`config.mk`:
```
export PLATFORM = ihp-sg13g2
export DESIGN_NAME = multicycle_ctrl
export DESIGN_NICKNAME = d
export VERILOG_FILES = /design/src/rtl/multicycle_ctrl.sv
export SDC_FILE = /design/constraint.sdc
export NUM_CORES = 1
export LEC_CHECK = 0
export BUFFER_PORTS_ARGS = -buffer_cell sg13g2_buf_2
export CAP_MARGIN = 20
export CORE_UTILIZATION = 47
export CTS_CLUSTER_DIAMETER = 100
export DETAILED_ROUTE_END_ITERATION = 6
export PLACE_DENSITY = 0.77
export SYNTH_ARGS = -nofsm -noshare
export SYNTH_HDL_FRONTEND = slang
export SYNTH_SLANG_ARGS = --single-unit
```
`constraint.sdc`:
```
create_clock -name clk -period 1.4 [get_ports clk]
set_input_delay 0.07 -clock clk [delete_from_list [all_inputs] [get_ports clk]]
set_output_delay 0.07 -clock clk [all_outputs]
set_load 0.05 [all_outputs]
```
`src/rtl/multicycle_ctrl.sv`:
```
// Multi-cycle MIPS-style control FSM with an instruction counter.
// Optional feature: define MCTRL_MEMWAIT_EN so FETCH/MEMACC wait for mem_ready.
module multicycle_ctrl (
  input  logic        clk,
  input  logic        rst,
  input  logic [5:0]  OpCode,
  input  logic [5:0]  funct,
  input  logic        Zero,
  input  logic        mem_ready,
  output logic        PCWr,
  output logic        PCWrCond,
  output logic [1:0]  PCSrc,
  output logic        IRWr,
  output logic        MemR,
  output logic        MemW,
  output logic        RegW,
  output logic        Mem2R,
  output logic [1:0]  RegDst,
  output logic [1:0]  AluPhase,
  output logic [2:0]  state,
  output logic        instr_done,
  output logic        illegal,
  output logic [31:0] instr_cnt
);

  typedef enum logic [2:0] {
    S_FETCH  = 3'd0,
    S_DECODE = 3'd1,
    S_EXEC   = 3'd2,
    S_MEMACC = 3'd3,
    S_WB     = 3'd4,
    S_BRANCH = 3'd5,
    S_JUMP   = 3'd6
  } state_e;

  state_e      state_q, state_d;
  logic [31:0] cnt_q, cnt_d;
  logic        mem_done_s;
  logic        is_rtype_s, is_ralu_s, is_jr_s, is_itype_s, is_lw_s, is_sw_s;
  logic        is_beq_s, is_bne_s, is_j_s, is_jal_s;

`ifdef MCTRL_MEMWAIT_EN
  assign mem_done_s = mem_ready;
`else
  logic unused_mem_ready_s;
  assign unused_mem_ready_s = mem_ready;
  assign mem_done_s = 1'b1;
`endif

  assign is_rtype_s = (OpCode == 6'b000000);
  assign is_jr_s    = is_rtype_s && (funct == 6'b001000);
  assign is_lw_s    = (OpCode == 6'b100011);
  assign is_sw_s    = (OpCode == 6'b101011);
  assign is_beq_s   = (OpCode == 6'b000100);
  assign is_bne_s   = (OpCode == 6'b000101);
  assign is_j_s     = (OpCode == 6'b000010);
  assign is_jal_s   = (OpCode == 6'b000011);

  always_comb begin
    is_ralu_s = 1'b0;
    if (is_rtype_s) begin
      case (funct)
        6'b100001, 6'b100000, 6'b100011, 6'b100010, 6'b101010,
        6'b000000, 6'b000010, 6'b000011, 6'b100100, 6'b100101: is_ralu_s = 1'b1;
        default: is_ralu_s = 1'b0;
      endcase
    end else begin
      is_ralu_s = 1'b0;
    end
  end

  always_comb begin
    case (OpCode)
      6'b001101, 6'b001000, 6'b001111, 6'b001010: is_itype_s = 1'b1;
      default:                                    is_itype_s = 1'b0;
    endcase
  end

  always_ff @(posedge clk or posedge rst) begin
    if (rst) begin
      state_q <= S_FETCH;
      cnt_q   <= 32'd0;
    end else begin
      state_q <= state_d;
      cnt_q   <= cnt_d;
    end
  end

  // Strobes are forced low during reset because FETCH would otherwise assert MemR/IRWr/PCWr.
  always_comb begin
    state_d    = state_q;
    PCWr       = 1'b0;
    PCWrCond   = 1'b0;
    PCSrc      = 2'b00;
    IRWr       = 1'b0;
    MemR       = 1'b0;
    MemW       = 1'b0;
    RegW       = 1'b0;
    Mem2R      = 1'b0;
    RegDst     = 2'b00;
    AluPhase   = 2'b00;
    instr_done = 1'b0;
    illegal    = 1'b0;
    if (rst) begin
      state_d = S_FETCH;
    end else begin
      case (state_q)
        S_FETCH: begin
          MemR = 1'b1;
          if (mem_done_s) begin
            IRWr    = 1'b1;
            PCWr    = 1'b1;
            state_d = S_DECODE;
          end else begin
            state_d = S_FETCH;
          end
        end
        S_DECODE: begin
          AluPhase = 2'b01;
          if (is_ralu_s || is_itype_s || is_lw_s || is_sw_s) begin
            state_d = S_EXEC;
          end else if (is_beq_s || is_bne_s) begin
            state_d = S_BRANCH;
          end else if (is_j_s || is_jal_s || is_jr_s) begin
            state_d = S_JUMP;
          end else begin
            illegal    = 1'b1;
            instr_done = 1'b1;
            state_d    = S_FETCH;
          end
        end
        S_EXEC: begin
          AluPhase = 2'b10;
          state_d  = (is_lw_s || is_sw_s) ? S_MEMACC : S_WB;
        end
        S_MEMACC: begin
          MemR = is_lw_s;
          MemW = is_sw_s;
          if (!mem_done_s) begin
            state_d = S_MEMACC;
          end else if (is_lw_s) begin
            state_d = S_WB;
          end else begin
            instr_done = is_sw_s;
            state_d    = S_FETCH;
          end
        end
        S_WB: begin
          RegW       = 1'b1;
          instr_done = 1'b1;
          RegDst     = is_rtype_s ? 2'b00 : 2'b01;
          Mem2R      = is_lw_s;
          state_d    = S_FETCH;
        end
        S_BRANCH: begin
          PCSrc      = 2'b01;
          instr_done = 1'b1;
          PCWrCond   = (is_beq_s && Zero) || (is_bne_s && !Zero);
          state_d    = S_FETCH;
        end
        S_JUMP: begin
          PCWr       = 1'b1;
          instr_done = 1'b1;
          PCSrc      = is_jr_s ? 2'b11 : 2'b10;
          RegW       = is_jal_s;
          RegDst     = is_jal_s ? 2'b10 : 2'b00;
          state_d    = S_FETCH;
        end
        default: state_d = S_FETCH;
      endcase
    end
  end

  assign cnt_d     = instr_done ? (cnt_q + 32'd1) : cnt_q;
  assign state     = state_q;
  assign instr_cnt = cnt_q;

endmodule

```
; ---- Word-level counts from Yosys, hierarchy flattened
; Cells that the tools add are included.
[classes]
muxes = 41
n_addsub = 1
n_reduce_logical = 19
n_eq_ne = 26
[op_table]
columns = operator, n
row1 = $eq 6x6->1 const B, 9
row2 = $add 32x1->32 const B, 1
row3 = $eq 6x4->1 const B, 5
row4 = $eq 6x2->1 const B, 4
row5 = $mux 1, 24
row6 = $mux 3, 6
row7 = $eq 6x3->1 const B, 2
row8 = $logic_not 6->1, 2
row9 = $pmux 2 s2, 3
row10 = $pmux 3 s4, 1
row11 = $reduce_or 10->1, 1
row12 = $eq 3x3->1 const B, 3
row13 = $logic_or 1x1->1, 8
row14 = $mux 2, 4
row15 = $eq 3x2->1 const B, 2
row16 = $pmux 1 s2, 2
row17 = $reduce_or 4->1, 1
row18 = $eq 3x1->1 const B, 1
row19 = $logic_and 1x1->1, 3
row20 = $logic_not 3->1, 1
row21 = $pmux 1 s3, 1
row22 = $reduce_or 3->1, 1
row23 = $reduce_or 2->1, 1
row24 = $logic_not 1->1, 1
[word_totals]
in_bits = 16
word_cells = 89
reg_bits = 35

; ---- Depth between registers and ports, before layout
[logic_depth]
word_depth = 10
mapped_depth = 9
mapped_depth_nobuf = 7

; ---- Least setup slack after synthesis
; Ideal clock, no wire load.
[synth_path]
path_type = reg2reg
startpoint = reg state_q[0] (netlist: state[0])
endpoint = reg cnt_q[12] (netlist: instr_cnt[12])
required_time_ps = 1269
t_arrival_ps = 1573
setup_time_ps = 131
n_path_buf = 2
setup_slack_ps = -304
path_stages_with_launch = 10
cell_sequence = dfrbpq_1 -> buf_4 -> nand2b_1 -> nor2_2 -> and2_1 -> nand3b_1 -> nand2_2 -> buf_4 -> nand3_1 -> xnor2_1
[synth_via]
elab_chain_cells = 4
word_cells_on_any_way = 8
[synth_lines]
columns = item, line_no
row1 = "start, declared", 36  ; state_e state_q, state_d;
row2 = "start signal, assigned", 84  ; state_q <= state_d;
row3 = $eq 3x3->1, 107  ; case (state_q)
row4 = $reduce_or 3->1 (no line), n/a
row5 = $pmux 1 s3 *, 107
row6 = $mux 1 *, 104  ; if (rst) begin
row7 = named net instr_done, 21  ; output logic instr_done,
row8 = "end signal, assigned", 85  ; cnt_q <= cnt_d;
row9 = "end, declared", 37  ; logic [31:0] cnt_q, cnt_d;
; The timed path passes the listed nets; every way through them passes the cells marked *.
; A chain may end at the register's enable or synchronous reset.

; ---- Worst setup path in the final report
[layout_path]
startpoint = reg cnt_q[6] (netlist: instr_cnt[6])
endpoint = reg cnt_q[22] (netlist: instr_cnt[22])
[layout_via]
elab_chain_cells = 1
[layout_lines]
columns = item, line_no
row1 = $add 32x1->32, 174  ; assign cnt_d = instr_done ? (cnt_q + 32'd1) : cnt_q;
; No other way between the ends.

==> out/results.txt <==
startpoint types: flip-flop
cell area after synthesis: 3482 um2
drc violations: 0
Area Overhead vs Synth: 28.71%
Die W: 121.1 um
global-route wire length before repair: 10310 um
compound-cell area share of the yosys netlist: 4.585%
proportion of synthesized area in mux cells: 0%
worst setup path category: flip-flop to flip-flop
R2R cell count: 8
iteration count of the initial detailed-routing pass: 4
H-Tree Depth: 3
max-cap violations: 0
Clock Pin Slew Worst Setup and Hold Paths: 40 ps
P_leak: 185.7 nW
clk sinks: 35
Setup WS post-layout: 69.65 ps
final hold vios: 0
num tapcells: 0
Data arrival, critical path: 1430 ps
DP HPWL: 5275 um
Max Clock Skew: 3.096 ps
R2R setup slack: 70 ps
die outline height: 121.1 um
Worst-Margin Slew: 224.7 ps
CP Capture Type: flip-flop
number of global-route vias before repair: 1690
IO buf count: 64
DRT iter0 DRCs: 45
total negative slack: 0 ps
Top Ports: 66
post-synthesis simple-gate area fraction: 27.36%
layout filler cell count: 392
DP Cell Count: 282
DRT antenna net count: 0
Required @ worst endpoint: 1500 ps
Avg Inst Size Synth: 17.59 um2
Die Footprint: 14660 um2
max-fanout violation count: 0
post-synthesis xor/xnor area fraction: 14.17%
register bit count reported by yosys: 35
max_slew headroom: 91.04%
Post-Synthesis Cells: 198
Worst Hold Class: primary input to asynchronous set/reset pin
final wirelength: 6676 um
share of cells above drive strength 1: 30.62%
worst hold margin: 114.9 ps
Site Rows: 22
Ant. Diodes: 0
# hold bufs at CTS: 0
fin crit share: 95.03%
clock buffer depth: 2
Peak VDD IR: 5322 uV
yosys warns: 1
initial core utilization: 49.00%
FMAX: 751.7 MHz
global placement routability congestion: 0.5024
status: finished clean
most common cell after layout, fill and taps aside: buf_2
clock insertion delay at the later pin of the skew report: 220 ps
CTS tree: built
Layout Nets: 318
largest net degree at the start of global routing: 9
WL per Instance: 21.75 um
total congestion overflow: 0
commonest non-fill, non-tap cells in the layout: 64 x buf_2, 33 x buf_1, 31 x xnor2_1
fin crit period: 1330 ps
RSZ-0062 raised after global routing: yes
Worst R2R Start: instr_cnt[6]
DP Worst Slack: -7.137 ps
Synth Flop Type: dfrbpq_1
Synth cell types: 30
antenna violations before repair: 0
core area: 7105 um2
largest family of logic cells by synthesized area: simple AND/OR/NAND/NOR gates
non-filler cells, final: 307
Via density: 5.326
post-synthesis net count: 214
CTS Buf Count: 9
worst reg2reg path endpoint: instr_cnt[22]
vias post-DR: 1635
worst-path fanout max: 5
Power Density: 534.8 nW/um2
post-synthesis sequential area ratio: 49.24%
GRT Total Usage: 6.420%
final setup vio count: 0
Root Buffer: buf_4
Slew Viols, Final: 0
cells by family (layout without fill, tap and decap cells):
logic type	count (synthesis)	count (layout)
flip-flops	35	35
AO/OA/AOI/OAI	16	16
XOR/XNOR	34	34
AND/OR/NAND/NOR	98	98
buffers and inverters	15	124
cell usage after synthesis, types with 6 or more instances:
library cell  number  area (um2)
dfrbpq_1          35        1715
xnor2_1           31       450.0
nand3_1           16       145.2
nand2_1           10       72.58
nand2b_1          10       90.72
nand4_1            9       97.98
nor3_1             9       81.65
inv_1              8       43.55
a21oi_1            6       54.43
and3_1             6       76.20
o21ai_1            6       54.43
or2_1              6       54.43
report_power, final:
part | switching (mW) | internal (mW)
registers | 0.0282 | 1.46
logic | 0.280 | 0.138
clock network | 0.230 | 0.262
cell type report:
| type | instances | area (um2) | share of cell area, % |
|---|---|---|---|
| multi-input cells | 148 | 1635 | 36.48 |
| clock inverters | 5 | 27.22 | 0.6073 |
| flip-flops and latches | 35 | 1724 | 38.46 |
| repair buffers | 100 | 905.4 | 20.20 |
| clock buffers | 11 | 145.2 | 3.239 |
| inverters | 8 | 45.36 | 1.012 |
how the worst max path moves through the flow:
stage	start	to	slack (ps)	cells past startpoint
floorplan	state[0]	instr_cnt[20]	-150	9
global placement	instr_cnt[6]	instr_cnt[22]	30	8
detailed placement	instr_cnt[6]	instr_cnt[22]	-7	8
CTS	instr_cnt[6]	instr_cnt[22]	20	8
global route	instr_cnt[6]	instr_cnt[20]	-30	8
finish	instr_cnt[6]	instr_cnt[22]	70	8
worst max-delay path: stages, from the launching register on:
cell and delay (ps):
dfrbpq_1 180, and2_2 110, and3_1 150, nand4_1 110
or4_1 190, a21oi_2 120, buf_8 110, nand4_1 110
xnor2_1 120
layer usage:
metal | wire (um) | track usage [%] | up-vias
Metal1 | - | - | 918
Metal2 | 3967 | 16.99 | 709
Metal3 | 2678 | 9.558 | 8
Metal4 | 29 | 0 | 0
Metal5 | 0 | 0 | -
per-stage QoR:
stage          power [mW]  cell area [um2]  utilization (%)
5_1_grt             2.491             4482            63.07
3_5_place_dp        1.920             4213            59.30
4_1_cts             2.410             4394            61.85
2_1_floorplan       1.777             3538                -
6_report            2.397             4482            63.07
3_3_place_gp        1.910             4213            59.30
registers in the layout, summed over array words and instances (netlist names):
signal and count:
instr_cnt 32, state 3
repair_timing:
item | in CTS | in global routing
cloned | 0 | 0
pin swaps | 1 | 4
endpoints found under the setup margin | 3 | 20
resized for setup | 1 | 3
setup buffers | 1 | 8
Power figures use the tool's default switching activity.
